### src/rtl/vdsu_8bit_div.sv
// Sequential signed/unsigned 16-by-8 radix-2 restoring divider with start/busy/done handshake.
// Optional feature: define VDSU_DIV_ZERO_CHECK_EN for a 1-cycle divide-by-zero bypass.
module vdsu_8bit_div (
  input  logic        clk,
  input  logic        rst,
  input  logic        start,
  input  logic        control,
  input  logic [15:0] dividend,
  input  logic [7:0]  divisor,
  output logic        busy,
  output logic        done,
  output logic [15:0] quotient,
  output logic [7:0]  remainder,
  output logic        ovf,
  output logic        div_zero
);

  typedef enum logic [1:0] {IDLE, CALC, FIX} state_t;

  state_t      state_reg, state_next;
  logic        sign_q_reg, sign_r_reg, ovf_pend_reg, dz_pend_reg;
  logic [15:0] dvd_reg;
  logic [7:0]  dmag_reg;
  logic [8:0]  rem_reg;
  logic [3:0]  cnt_reg;
  logic        busy_reg, done_reg, ovf_reg, div_zero_reg;
  logic [15:0] quot_reg;
  logic [7:0]  remd_reg;

  logic        dz_det;
  logic [8:0]  r_shift, r_sub;
  logic        q_bit;
  logic [15:0] dvd_mag;
  logic [7:0]  dsr_mag;

`ifdef VDSU_DIV_ZERO_CHECK_EN
  assign dz_det = (divisor == 8'h00);
`else
  assign dz_det = 1'b0;
`endif

  always_comb begin
    dvd_mag = (control && dividend[15]) ? (16'h0000 - dividend) : dividend;
    dsr_mag = (control && divisor[7])   ? (8'h00 - divisor)     : divisor;
    r_shift = {rem_reg[7:0], dvd_reg[15]};
    r_sub   = r_shift - {1'b0, dmag_reg};
    q_bit   = (r_shift >= {1'b0, dmag_reg});
  end

  always_ff @(posedge clk) begin
    if (rst) state_reg <= IDLE;
    else     state_reg <= state_next;
  end

  always_comb begin
    state_next = state_reg;
    case (state_reg)
      IDLE:    if (start) state_next = dz_det ? FIX : CALC;
      CALC:    if (cnt_reg == 4'd15) state_next = FIX;
      FIX:     state_next = IDLE;
      default: state_next = IDLE;
    endcase
  end

  // The dividend register doubles as the quotient shift register: one bit
  // leaves at the top and one quotient bit enters at the bottom each CALC cycle.
  always_ff @(posedge clk) begin
    if (rst) begin
      sign_q_reg   <= 1'b0;
      sign_r_reg   <= 1'b0;
      ovf_pend_reg <= 1'b0;
      dz_pend_reg  <= 1'b0;
      dvd_reg      <= '0;
      dmag_reg     <= '0;
      rem_reg      <= '0;
      cnt_reg      <= '0;
      busy_reg     <= 1'b0;
      done_reg     <= 1'b0;
      ovf_reg      <= 1'b0;
      div_zero_reg <= 1'b0;
      quot_reg     <= '0;
      remd_reg     <= '0;
    end else begin
      done_reg <= 1'b0;
      case (state_reg)
        IDLE: begin
          if (start) begin
            sign_q_reg   <= control & (dividend[15] ^ divisor[7]);
            sign_r_reg   <= control & dividend[15];
            ovf_pend_reg <= control & (dividend == 16'h8000) & (divisor == 8'hFF);
            dz_pend_reg  <= dz_det;
            // On a zero divisor the raw dividend is kept so its low byte can be returned.
            dvd_reg      <= dz_det ? dividend : dvd_mag;
            dmag_reg     <= dsr_mag;
            rem_reg      <= '0;
            cnt_reg      <= '0;
            busy_reg     <= 1'b1;
            ovf_reg      <= 1'b0;
            div_zero_reg <= 1'b0;
          end
        end
        CALC: begin
          rem_reg <= q_bit ? r_sub : r_shift;
          dvd_reg <= {dvd_reg[14:0], q_bit};
          cnt_reg <= cnt_reg + 4'd1;
        end
        FIX: begin
          if (dz_pend_reg) begin
            quot_reg     <= 16'hFFFF;
            remd_reg     <= dvd_reg[7:0];
            div_zero_reg <= 1'b1;
          end else begin
            quot_reg <= sign_q_reg ? (16'h0000 - dvd_reg) : dvd_reg;
            remd_reg <= sign_r_reg ? (8'h00 - rem_reg[7:0]) : rem_reg[7:0];
            ovf_reg  <= ovf_pend_reg;
          end
          done_reg <= 1'b1;
          busy_reg <= 1'b0;
        end
        default: ;
      endcase
    end
  end

  assign busy      = busy_reg;
  assign done      = done_reg;
  assign quotient  = quot_reg;
  assign remainder = remd_reg;
  assign ovf       = ovf_reg;
  assign div_zero  = div_zero_reg;

endmodule

### config.mk
export PLATFORM = ihp-sg13g2
export DESIGN_NAME = vdsu_8bit_div
export DESIGN_NICKNAME = d
export VERILOG_FILES = /design/src/rtl/vdsu_8bit_div.sv
export SDC_FILE = /design/constraint.sdc
export NUM_CORES = 1
export LEC_CHECK = 0
export ABC_AREA = 1
export CAP_MARGIN = 40
export CORE_UTILIZATION = 43
export CTS_CLUSTER_SIZE = 6
export DETAILED_ROUTE_END_ITERATION = 8
export DONT_BUFFER_PORTS = 1
export SETUP_SLACK_MARGIN = 0.1
export SLEW_MARGIN = 10
export SYNTH_ARGS = -nofsm -noshare
export SYNTH_HDL_FRONTEND = slang
export SYNTH_SLANG_ARGS = --single-unit
### constraint.sdc
create_clock -name clk -period 1.7 [get_ports clk]
set_input_delay 0.255 -clock clk [delete_from_list [all_inputs] [get_ports clk]]
set_output_delay 0.255 -clock clk [all_outputs]
set_load 0.01 [all_outputs]
### Yosys cells after proc, flatten, opt, wreduce, memory -nomap -nowiden

Index checks and enable logic that the tools add are counted.

* reduce and logical (&&, ||, !) cells: 10
* divide/modulo/power cells: 0
* multiplexer cells: 20
* bitwise logic cells: 6
* $lt $le $gt $ge: 1
* $mul: 0
* $add $sub $neg: 6
* equal/unequal tests: 7
* shift operators: 0

Operators with widths (number)
* $mux 16: 3
* $mux 8: 4
* $pmux 16 s2: 1
* $sub 1x16->16 const A: 2
* $eq 16x16->1 const B: 1
* $pmux 8 s2: 1
* $sub 1x8->8 const A: 2
* $ge 9x8->1: 1
* $eq 8x8->1 const B: 1
* $pmux 4 s2: 1
* $reduce_and 2->1: 4
* $sub 8x8->8: 1
* $add 4x1->4 const B: 1
* $and 1x1->1: 4
* $eq 4x4->1 const B: 1
* $mux 1: 4
* $mux 2: 2
* $mux 4: 1
* $ne 2x2->1 const B: 2
* $pmux 1 s2: 2
* $pmux 2 s2: 1
* $reduce_bool 2->1: 2
* $reduce_and 3->1: 1
* $eq 2x1->1 const B: 1
* other kinds (5): 6

* input port bits: 28
* logic and storage cells: 64
* latch bits: 0
* bits in registers: 69
* bits in read-only memories: 0
* memory bits (writable): 0
* memories kept: 0

### Longest topological paths before layout

Gate-level depths: netlist of the first run.

* depth after elaboration: 4
* gate-level depth with buffers: 17
* depth with buffers taken out: 17

### Worst setup path after synthesis of the first run

OpenSTA, ideal clock, no wires.

* path type: input-to-reg
* from: input dividend[3]
* to: register dvd_reg[15]
* path slack: 0.269 ns
* data required time: 1.579 ns
* cell stages on the path: 14
* arrival: 1.311 ns
* library setup time: 0.121 ns
* cells stage by stage: inv_2 -> nand4_1 -> nor2_2 -> nand2b_2 -> nor2_2 -> nand2b_2 -> nor2_2 -> nand2b_2 -> nor2_2 -> nand4_1 -> nand3b_1 -> nand2_2 -> nand2_2 -> a21oi_2

* cells in the longest elaborated chain, start to end: 4

Ends and longest elaborated chain
* start: declaration: RTL line 8 `input logic [15:0] dividend,`
* $sub 1x16->16: RTL line 43 `dvd_mag = (control && dividend[15]) ? (16'h0000 - dividend) : dividend;`
* $mux 16: RTL line 43
* $mux 16: RTL line 87 `if (start) begin`
* $pmux 16 s2: RTL line 85 `case (state_reg)`
* end signal: assignment: RTL line 93 `dvd_reg <= dz_det ? dividend : dvd_mag;`
* end signal: assignment: RTL line 104 `dvd_reg <= {dvd_reg[14:0], q_bit};`
* end: declaration: RTL line 22 `logic [15:0] dvd_reg;`

No other way between the ends. The select of a mux whose other input is x is not followed.
A chain may end at the register's enable or synchronous reset.

### Worst setup path in the final report of the first run

* from: register dvd_reg[0]
* to: register quot_reg[15], in the netlist quotient[15]

* cells in the longest elaborated chain, start to end: 2

Ends and longest elaborated chain
* $sub 1x16->16: RTL line 113 `quot_reg <= sign_q_reg ? (16'h0000 - dvd_reg) : dvd_reg;`
* $mux 16: RTL line 113
* end signal: assignment: RTL line 113
* end: declaration: RTL line 27 `logic [15:0] quot_reg;`

No other way between the ends.

==> summary by stage, run 1 <==
Global routing
The initial antenna violation count is 0. The global-route wire length before repair is 22950 um. The pin count of the biggest net entering global routing is 17. The via count of the first global-routing pass is 3680. The total routing usage reported by global routing is 0.07254. The global-route congestion overflow total is 0.

Placed design
The placed instance area is 7954 um^2. Including well taps, the total number of placed cells is 602. The congestion estimate from routability-driven global placement came to 0.4948.

The number of I/O port buffers is 0. The total half-perimeter wirelength after legalization and detailed placement is 11060 um.

Clock tree
The clock net sink count is 68. The clock tree buffer depth is 2. The clock root buffer is buf_4. Clock tree synthesis inserted a total of 17 buffers.

Clock-pin slew was measured on the worst setup and hold paths at 30 ps. In this run the number of H-tree levels came out at 4. The clock latency at the later pin of the worst-skew pair is 330 ps. TritonCTS built the clock tree.

Power
The worst voltage drop across the vdd grid is 4482 uV. Overall power consumption after layout is estimated at 0.004276 W. Summed over all cells, the static leakage comes to 546.2 nW. The ratio of total power to cell area is 493.0 nW/um^2.

Yosys
The cell count after synthesis is 529. The register area share after synthesis is 0.4455. The share of Yosys cell area claimed by the top area cell type is 0.4455. The post-synthesis cell type count is 29. The mean instance size in the synthesized netlist is 14.14 um^2.

After synthesis, the cell types taking the most area are dfrbpq_1, nand2_1, a21oi_1, xnor2_1, o21ai_1. The cell taking the most area after synthesis is dfrbpq_1. The number of warnings issued by yosys is 1. The total of flip-flops plus latches after synthesis is 68. The netlist area before placement is 7479 um^2.

Setup path
At the worst endpoint, the required time is 1910 ps. The arrival time of the worst setup path is 1770 ps. The worst setup path is of the register to register kind. In this design, the largest share of critical-path delay is due to simple AND/OR/NAND/NOR gates. The count of cell instances traversed by the critical path is 17. The delay of the slowest critical-path stage is 200 ps.

The slowest stage cell on the critical path is dfrbpq_2. Walking the worst path, the cells encountered are inv_4 > nand3_1 > nand2b_1 > nor2_2 > nand2_2 > nor2_2 > nand2_2 > nor2_2 > nand2_2 > nor2_2 > nand2_2 > nor2_2 > nand2_2 > nand2_2 > nand2_2 > xnor2_1 > a21oi_2. Measured in cells, the most critical reg-to-reg path has a length of 17. The critical-path maximum fanout is 4. The most numerous cell type found on the critical path is nand2_2.

The worst setup path is launched from a register. The number of buffer and inverter instances along the worst setup path is 1. The endpoint class of the critical path is a register.

STA
The highest achievable clock rate is 0.6411 GHz. After routing, the total negative slack on setup checks comes to 0 ps. The number of slew-limit violations in the final report is 0. At the pin with the least slew margin, the transition time is 308.5 ps. The routed design could run at a clock period as short as 1560 ps. Headroom to the max-slew limit came out at 0.8770. Setup violations remaining at the end of the flow were counted as 0. The worst setup skew after layout is 4.226 ps.

Setup repair after global routing could not meet its margin everywhere. The number of max-fanout violations in the final report is 1. The count of final hold-check violations is 0.

In the finished design, the share of the clock period the worst path needs comes to 0.9176.

Cells and area
The repair_antennas step left the layout with diodes totalling 0. The post-route cell area is 8673 um^2. The top cell types in the final layout, fill and taps aside, are nand2_1, a21oi_1, tiehi, dfrbpq_1, inv_1. The share of cells above drive strength 1 is 0.1038. The number of nets at the end of the flow is 673.

The layout has 1017 filler cells. Once layout is complete, the cells apart from fillers number 655. The library cell used most frequently in the layout, excluding fill and tap cells, is nand2_1. Relative to the synthesized area, the layout overhead comes to 15.96%.

Route
The wire length per cell is 22.39 um. For this run, design rule violations remaining after detail routing come to 0. Using the TritonRoute via totals, the vias-per-cell ratio works out to 5.632. The number of DRC markers in iteration 0 is 131. The total iterations of the first detailed-routing run is 4. In this run the remaining antenna-violating nets after routing total 0.

The detailed router placed 3689 vias in this run. The routed wire length is 14670 um.

Floorplanning
The standard cell core area is 16900 um^2. In this run the count of I/O pins placed on the die edge is 56. The die footprint is 27850 um^2. Measured along the y axis, the die boundary spans 166.9 um. For this configuration, the core starts out at a cell density of 0.4425.

The row count is 34. The horizontal die dimension is 166.9 um. The tap cell instance count is 0.

Min path
The worst hold path was traced through 2 stages. The worst hold path belongs to the class input port to register.

Run status
The final reports fail on fanout limit. The flow ran to the end, but the final reports show violations.

Flow run
The tool flagged a number of max-cap violations equal to 0.
## final timing paths
check,from,end,slack [ps]
min,divisor[7],dmag_reg[7],30
max,dvd_reg[0],quotient[15],140
min reg2reg,cnt_reg[1],cnt_reg[1],290
max reg2reg,dvd_reg[0],quotient[15],140
## metal layers
metal / up-vias / global-route usage / wire [um]
Metal4: 0 / 0 / 282
Metal5: - / 0 / 0
Metal1: 1966 / - / -
Metal3: 66 / 0.1266 / 7232
Metal2: 1657 / 0.1677 / 7151
## final cells by class
cell class / count / area (um^2) / area share
clock buffer: 17 / 391.9 / 0.04519
clock inverter: 12 / 65.32 / 0.007531
inverter: 58 / 379.2 / 0.04372
multi-input combinational: 373 / 3513 / 0.4050
sequential: 68 / 3340 / 0.3851
tie: 69 / 500.8 / 0.05774
timing repair buffer: 58 / 482.6 / 0.05565
## metrics by stage
stage	util	hold WS (ps)	setup WS (ps)
after floorplan	-	264.6	268.8
after global placement	0.4706	273.3	157.8
after detailed placement	0.4706	284.7	105.5
after CTS	0.5025	26.85	116.6
after global routing	0.5131	0.1624	76.04
final	0.5131	34.03	140.1
## cells by family (layout without fill, tap and decap cells)
family	count (synthesis)	after routing	share of synthesized area
XOR/XNOR	39	39	0.07570
other	2	69	0.001941
AO/OA/AOI/OAI	148	148	0.1879
buffers and inverters	86	145	0.08492
flip-flops	68	68	0.4455
AND/OR/NAND/NOR	186	186	0.2041
## cell usage after synthesis
master and instances:
nand4_1 2, nand2b_1 8, inv_8 3, tielo 1, nor3_1 3, a221oi_1 1
inv_4 1, nand2_2 13, inv_2 5, nand3_1 18, nor2_1 33, dfrbpq_1 68
buf_8 3, o21ai_1 53, a21oi_2 3, tiehi 1, xor2_1 3, nand2b_2 3
a21oi_1 68, nand2_1 93, nor2b_1 1, buf_1 23, nand3b_1 1, nor4_1 2
nor2_2 9, a22oi_1 23, xnor2_1 36, inv_1 49, buf_4 2
## where the power goes
group,switching (W),total (W),internal [W]
clock network,0.000486,0.00122,0.000729
registers,0.0000668,0.00236,0.00230
logic,0.000416,0.000696,0.000280
## timing repair
item,CTS,global route
resized for setup,0,14
setup buffers,0,17
hold buffers,5,0
hold endpoints to repair,12,0
endpoints found under the setup margin,0,10
Note: power is estimated with default switching activity, not from simulation.
==> run 2, diff against run 1 <==
--- a/config.mk
+++ b/config.mk
@@ -11,6 +11,7 @@
 export CTS_CLUSTER_SIZE = 6
 export DETAILED_ROUTE_END_ITERATION = 8
 export DONT_BUFFER_PORTS = 1
+export REMOVE_ABC_BUFFERS = 1
 export SETUP_SLACK_MARGIN = 0.1
 export SLEW_MARGIN = 10
 export SYNTH_ARGS = -nofsm -noshare
==> run 2 against run 1 <==
  * Total power rose by 0.78%
  * Fmax rose by 0.31%
  * Combinational power rose by 5.6%
  * Count of clock-buffer cells in the layout did not move
  * Global-route usage fell by 0.15 points
  * The run still ends with fanout limit unresolved
==> summary by stage, run 2 (same netlist as run 1, synthesis figures left out) <==
Run status
The run finished, with violations left. The checks that failed: fanout limit.

Floorplanning
The standard cell core area came to 16900 um^2 (unchanged). The die footprint was 27850 um^2 (unchanged). The horizontal die dimension is 166.9 um (unchanged). The starting density of the core is 0.4425 (unchanged). The number of top-level design ports is 56 (unchanged). The vertical die dimension was 166.9 um (unchanged).

The tap cell instance count is 0 (unchanged). The row count is 34 (unchanged).

Cells and area
The share of cells above drive strength 1 was 0.1111 (+0.007294). The most common cell after layout, fill and taps aside is nand2_1. The number of diodes came to 0 (unchanged). The area taken by flip-flops and latches is 3340 um^2 (unchanged).

The post-route cell area came to 8840 um^2 (+1.9%). The non-filler instance count after layout is 666 (+1.7%). The area growth from synthesis to layout is 18.20%. The number of nets at the end of the flow is 684 (+1.6%).

The total area of multi-input combinational cells came to 3520 um^2 (+0.21%). The count of filler cells inserted in the layout is 985 (-3.1%). In the layout the commonest cells are nand2_1, a21oi_1, tiehi, dfrbpq_1, inv_1.

Clock tree
The post-CTS clock slew at the launch and capture registers of the worst setup and hold paths was 30 ps (about the same). The clock net sink count is 68 (unchanged). CTS placed an instance of buf_4 at the clock tree root. The clock latency at the later pin of the worst-skew pair was 340 ps (about the same).

The total CTS buffers was 17 (unchanged). The count of H-tree levels built during CTS is 4 (unchanged). The clock tree from TritonCTS is done.

The clock tree buffer depth is 2 (unchanged).

Power
The logic gate share of total power was 0.171 (+0.008). The switching share of power was 0.2246 (-0.002125). The cell internal power dissipation came to 0.003341 W (+1.1%).

The sequential fraction of design power was 0.548 (-0.005). The ratio of total power to cell area was 487.5 nW/um^2 (-1.1%). The static leakage power is 543.0 nW (-0.58%).

The proportion of power drawn by the clock network is 0.281 (-0.003). The worst voltage drop across the vdd grid is 14810 uV (+230%). The switching power is 0.0009679 W (-0.17%).

Route
The number of design rule violations left after detail routing is 0 (unchanged). The number of DRC markers in iteration 0 is 230 (+76%). The wire length per cell is 21.94 um (-2.0%).

The residual antenna-violating net count after detailed routing is 0 (unchanged). The overall via count from detail_route is 3728 (+1.1%). The routed wire length came to 14620 um (-0.34%). The total iterations of the first detailed-routing run was 7 (+3). The detail-routed via count per cell is 5.598 (-0.61%).

STA
The post-layout minimum cycle time was 1555 ps (-4.800 ps). The final critical-path share of the clock period is 0.9148 (-0.002824). The number of max-fanout violations in the final report is 2 (+1). The setup violation total in the final timing report is 0 (unchanged). The number of slew-limit violations in the final report came to 0 (unchanged). The count of final hold-check violations is 0 (unchanged). The worst setup skew after layout is 4.364 ps (+0.1375 ps).

The slew at the pin closest to its max-slew limit is 326.4 ps (+17.90 ps). The worst relative slew slack was 0.8698 (-0.007139). The highest achievable clock rate is 0.6430 GHz (+0.31%). Setup repair after global routing could not meet its margin everywhere. The worst hold margin is 32.60 ps (-1.429 ps).

Placed design
The total half-perimeter wirelength after legalization and detailed placement is 10930 um (-1.2%). The placed instance area was 7918 um^2 (-0.46%). The number of instances in the placed design was 597 (-0.83%). The last weighted congestion value of the routability-driven placer is 0.4873 (-1.5%). The number of I/O port buffers is 0 (unchanged).

Flow run
The max-capacitance violation count came to 0 (unchanged).

Global routing
The initial antenna violation count was 0 (unchanged). The pin count of the biggest net entering global routing came to 34 (+17). The global-route congestion overflow total is 0 (unchanged). The global-route wire length before repair is 22460 um (-2.1%). The total routing usage reported by global routing is 0.07105 (-0.001485).

The via count of the first global-routing pass is 3560 (-3.3%).

Setup path
The required time reported for the critical path endpoint is 1910 ps (about the same). The endpoint class of the critical path is a register. The critical-path maximum fanout is 5 (+1). The arrival time of the worst setup path is 1770 ps (about the same). The critical path class is register to register.

STA classifies the critical path startpoint as a register.

Min path
The min-delay analysis places its worst path in the category input port to register.
run 2: cell types whose count changed in the layout (fill, tap and decap cells not counted):
| cell | delta |
|---|---|
| nor2_1 | -1 |
| nand2_2 | +1 |
| buf_1 | -1 |
| dlygate4sd3_1 | +8 |
| nand2_1 | -1 |
| nor2_2 | +1 |
| buf_2 | +4 |
run 2: worst paths after layout:
path              startpoint  cells after the start  slack, ps      endpoint
hold / removal    divisor[7]                      2         30   dmag_reg[7]
setup / recovery  dvd_reg[1]                     17        140  quotient[15]
setup reg to reg  dvd_reg[1]                     17        140  quotient[15]
hold reg to reg   cnt_reg[1]                      2        290    cnt_reg[1]
run 2: critical path, stage by stage, from the launching register on:
cell and delay (ps):
dfrbpq_2 200, inv_2 30, nand3_1 80, nand2b_1 140, nor2_2 90, nand2_2 60
nor2_2 80, nand2_2 70, nor2_2 80, nand2_2 60, nor2_2 80, nand2_2 60
nor2_2 80, nand2_2 50, nand2_2 40, nand2_2 50, xnor2_1 100, a21oi_2 60
run 2: power by group through the flow:
| stage | clock network (W) | registers, W | logic, W |
|---|---|---|---|
| 2_1_floorplan | 0 | 0.00236 | 0.000475 |
| 3_3_place_gp | 0 | 0.00238 | 0.000589 |
| 3_5_place_dp | 0 | 0.00238 | 0.000606 |
| 4_1_cts | 0.00124 | 0.00236 | 0.000650 |
| 5_1_grt | 0.00131 | 0.00237 | 0.000822 |
| 6_report | 0.00121 | 0.00236 | 0.000735 |
run 2: per-stage QoR:
step	utilization	total power, W	setup slack (ps)	TNS, ps
floorplan	-	0.002839	-273.5	-4155
global placement	0.4684	0.002966	179.5	0
detailed placement	0.4684	0.002987	88.42	0
CTS	0.5070	0.004246	103.5	0
global route	0.5230	0.004508	7.349	0
finish	0.5230	0.004309	144.9	0
run 2: per-layer routing:
metal | GRT usage | wire [um] | vias to the layer above
Metal1 | - | - | 1984
Metal3 | 0.1087 | 6247 | 93
Metal2 | 0.1822 | 7899 | 1646
Metal4 | 0.002290 | 443 | 5
Metal5 | 0 | 25 | -
run 2: cell type report:
type                            instances  share of cell area
Multi-Input combinational cell        373              0.3982
Timing Repair Buffer                   69             0.07266
Tie cell                               69             0.05665
Sequential cell                        68              0.3779
Inverter                               58             0.04290
Clock inverter                         12            0.007389
Clock buffer                           17             0.04433
run 2: repair_timing:
item	in CTS	in global routing
gates cloned	0	0
resized for setup	0	21
setup endpoints to repair	4	23
pin swaps	0	11
setup buffers	2	25
hold buffers	11	2
hold endpoints to repair	23	14
==> run 3, diff against run 2 <==
--- a/config.mk
+++ b/config.mk
@@ -8,6 +8,7 @@
 export ABC_AREA = 1
 export CAP_MARGIN = 40
 export CORE_UTILIZATION = 43
+export CTS_BUF_LIST = sg13g2_buf_8
 export CTS_CLUSTER_SIZE = 6
 export DETAILED_ROUTE_END_ITERATION = 8
 export DONT_BUFFER_PORTS = 1
==> run 3 against run 2 <==
  * The run still ends with fanout limit unresolved
  * Total power is 0.47% lower
  * Count of clock-buffer cells in the layout is the same
  * Clock skew about the same
  * Sequential power about the same
  * Sequential cell count did not move
  * Via count fell by 2.4%
  * Sequential share of layout area rose by 1.1 points
  * Core utilization fell by 1.5 points
  * Critical path type unchanged
  * Critical endpoint unchanged
  * Largest cell class unchanged
  * Largest power group unchanged
  * Highest routed layer is now Metal4
==> summary by stage, run 3 (same netlist as run 1, synthesis figures left out) <==
Run status
The run finished, with violations left. The checks that failed: fanout limit.

Route
The routed wire length is 14160 um (-3.1%). The number of design rule violations left after detail routing is 0 (unchanged). The residual antenna-violating net count after detailed routing is 0 (unchanged). The wire length per cell is 21.89 um (-0.26%).

The overall via count from detail_route is 3639 (-2.4%). The number of DRC markers in iteration 0 is 174 (-24%). The total iterations of the first detailed-routing run is 6 (-1).

The detail-routed via count per cell is 5.624 (+0.48%).

STA
The worst setup skew after layout was 4.077 ps (-0.2868 ps). The setup violation total in the final timing report is 0 (unchanged). The number of max-fanout violations in the final report was 1 (-1).

The count of final hold-check violations is 0 (unchanged). The highest achievable clock rate is 0.6359 GHz (-1.1%). The worst relative slew slack came to 0.8947 (+0.02488). The final critical-path share of the clock period is 0.9250 (+0.01020). The slew at the pin closest to its max-slew limit was 264.0 ps (-62.37 ps).

Setup repair after global routing could not meet its margin everywhere. The post-layout minimum cycle time came to 1572 ps (+17.34 ps). The number of slew-limit violations in the final report is 0 (unchanged).

Floorplanning
The tap cell instance count is 0 (unchanged). The number of top-level design ports is 56 (unchanged). The horizontal die dimension is 166.9 um (unchanged). The die footprint is 27850 um^2 (unchanged). The standard cell core area was 16900 um^2 (unchanged).

The starting density of the core came to 0.4425 (unchanged). The vertical die dimension is 166.9 um (unchanged). The row count is 34 (unchanged).

Clock tree
The clock root buffer is buf_8. The count of H-tree levels built during CTS came to 4 (unchanged). The total CTS buffers is 17 (unchanged).

The post-cts hold buffer count is 0 (-11). The post-CTS clock slew at the launch and capture registers of the worst setup and hold paths came to 30 ps (about the same). The clock latency at the later pin of the worst-skew pair is 230 ps (-110 ps). The clock tree buffer depth is 2 (unchanged). The clock tree from TritonCTS is done.

The clock net sink count came to 68 (unchanged).

Setup path
The critical-path maximum fanout is 5 (unchanged). In this run the critical register-to-register path is captured at quotient[15]. The signal on the critical path passes through inv_2 > nand3_1 > nand2b_1 > nor2_2 > nand2_2 > nor2_2 > nand2_2 > nor2_2 > nand2_2 > nor2_2 > nand2_2 > nor2_2 > nand2_2 > nand2_2 > nand2_2 > xnor2_1 > a21oi_2. The minimum setup slack among reg-to-reg paths was 130 ps (-20 ps). In this run the critical register-to-register path is launched from dvd_reg[1]. Among the stages of the critical path, the cell type that occurs most often is nand2_2.

The number of cells on the worst reg-to-reg path is 17 (unchanged). Following the worst setup path forward leads to its endpoint at quotient[15]. The slowest stage of the critical path is the dfrbpq_2 cell.

The start point of the critical path is dvd_reg[1]. The sort of element at the start of the critical path is a register. The delay of the slowest critical-path stage came to 200 ps (about the same). The worst setup path is of the register to register kind. The required time reported for the critical path endpoint came to 1810 ps (-100 ps). The arrival time of the worst setup path is 1680 ps (-90 ps). The worst setup path is captured at a register.

Cells and area
The library cell used most frequently in the layout, excluding fill and tap cells, is nand2_1. The count of filler cells inserted in the layout came to 1003 (+1.8%). The number of diodes is 0 (unchanged). The area overhead of the layout relative to synthesis is 14.73%. The top cell types in the final layout, fill and taps aside, are nand2_1, a21oi_1, tiehi, dfrbpq_1, inv_1. The share of cells above drive strength 1 is 0.1051 (-0.006011). The final core utilization is 0.5076 (-0.01535). The area taken by flip-flops and latches is 3340 um^2 (unchanged). The non-filler instance count after layout is 647 (-2.9%). The total area of multi-input combinational cells is 3516 um^2 (-0.10%). The number of nets at the end of the flow is 665 (-2.8%).

Placed design
The number of I/O port buffers is 0 (unchanged). The total half-perimeter wirelength after legalization and detailed placement came to 10930 um (unchanged). The number of instances in the placed design is 597 (unchanged). The last weighted congestion value of the routability-driven placer is 0.4873 (unchanged).

Power
The sequential fraction of design power is 0.552 (+0.004). The worst voltage drop across the vdd grid is 14690 uV (-0.80%). The logic gate share of total power is 0.161 (-0.010). The switching share of power is 0.2238 (-0.0008274).

The proportion of power drawn by the clock network was 0.287 (+0.006). The cell internal power dissipation is 0.003328 W (-0.37%). The static leakage power was 553.3 nW (+1.9%). The ratio of total power to cell area was 499.8 nW/um^2 (+2.5%).

The switching power is 0.0009598 W (-0.84%).

Global routing
The via count of the first global-routing pass was 3514 (-1.3%). The global-route congestion overflow total is 0 (unchanged). The pin count of the biggest net entering global routing is 34 (unchanged).

The global-route wire length before repair is 22100 um (-1.6%). The initial antenna violation count is 0 (unchanged). The total routing usage reported by global routing is 0.06989 (-0.001167).

Min path
The class of the worst hold path is input port to register.

Flow run
The max-capacitance violation count was 0 (unchanged).
-- run 3: changes by cell type in the layout (fill, tap and decap cells not counted), sizes merged --
cell | before | now
buf | 73 | 67
dlygate4sd3 | 13 | 0
-- run 3: metal layers --
metal	vias up	track usage	wire length, um
Metal1	1947	-	-
Metal4	0	0.002290	424
Metal3	84	0.1081	6053
Metal2	1608	0.1777	7683
Metal5	-	0	0
-- run 3: how the worst min path moves through the flow --
stage,from,endpoint,slack (ps),cells past startpoint
2_1_floorplan,cnt_reg[1],cnt_reg[1],260,2
3_3_place_gp,cnt_reg[2],cnt_reg[2],280,2
3_5_place_dp,cnt_reg[1],cnt_reg[1],280,2
4_1_cts,rst,dvd_reg[4],90,1
5_1_grt,rst,dvd_reg[6],70,1
6_report,rst,dvd_reg[15],80,1
-- run 3: repair_timing --
action	4_1_cts	5_1_grt
setup endpoints to repair	4	12
gates resized for setup	0	15
setup buffers	2	19
cloned	0	0
pin swaps	0	7
-- run 3: worst max-delay path, delay by kind of cell (launching register included) --
| family | cells | cell delay [ps] |
|---|---|---|
| AO/OA/AOI/OAI | 1 | 60 |
| XOR/XNOR | 1 | 110 |
| buffers and inverters | 1 | 30 |
| flip-flops | 1 | 200 |
| AND/OR/NAND/NOR | 14 | 1050 |
-- run 3: final cells by class --
class	instances	share of cell area
Multi-Input combinational cell	373	0.4098
Sequential cell	68	0.3893
Tie cell	69	0.05836
Clock buffer	17	0.04673
Inverter	58	0.04420
Timing Repair Buffer	50	0.04398
Clock inverter	12	0.007613
-- run 3: through the flow --
stage / power, W / area (um^2) / hold slack, ps / TNS [ps] / setup WS [ps]
final: 0.004289 / 8580 / 84.44 / 0 / 127.5
after global routing: 0.004479 / 8580 / 72.02 / 0 / 6.218
after CTS: 0.004238 / 8399 / 87.58 / 0 / 105.6
after detailed placement: 0.002987 / 7918 / 283.9 / 0 / 88.42
after global placement: 0.002966 / 7918 / 277.9 / 0 / 179.5
after floorplan: 0.002839 / 7699 / 264.6 / -4155 / -273.5
-- run 3: power by group through the flow --
stage / logic, W / clock network (W) / registers (W)
6_report: 0.000692 / 0.00123 / 0.00237
5_1_grt: 0.000776 / 0.00133 / 0.00238
4_1_cts: 0.000621 / 0.00126 / 0.00236
3_5_place_dp: 0.000606 / 0 / 0.00238
3_3_place_gp: 0.000589 / 0 / 0.00238
2_1_floorplan: 0.000475 / 0 / 0.00236
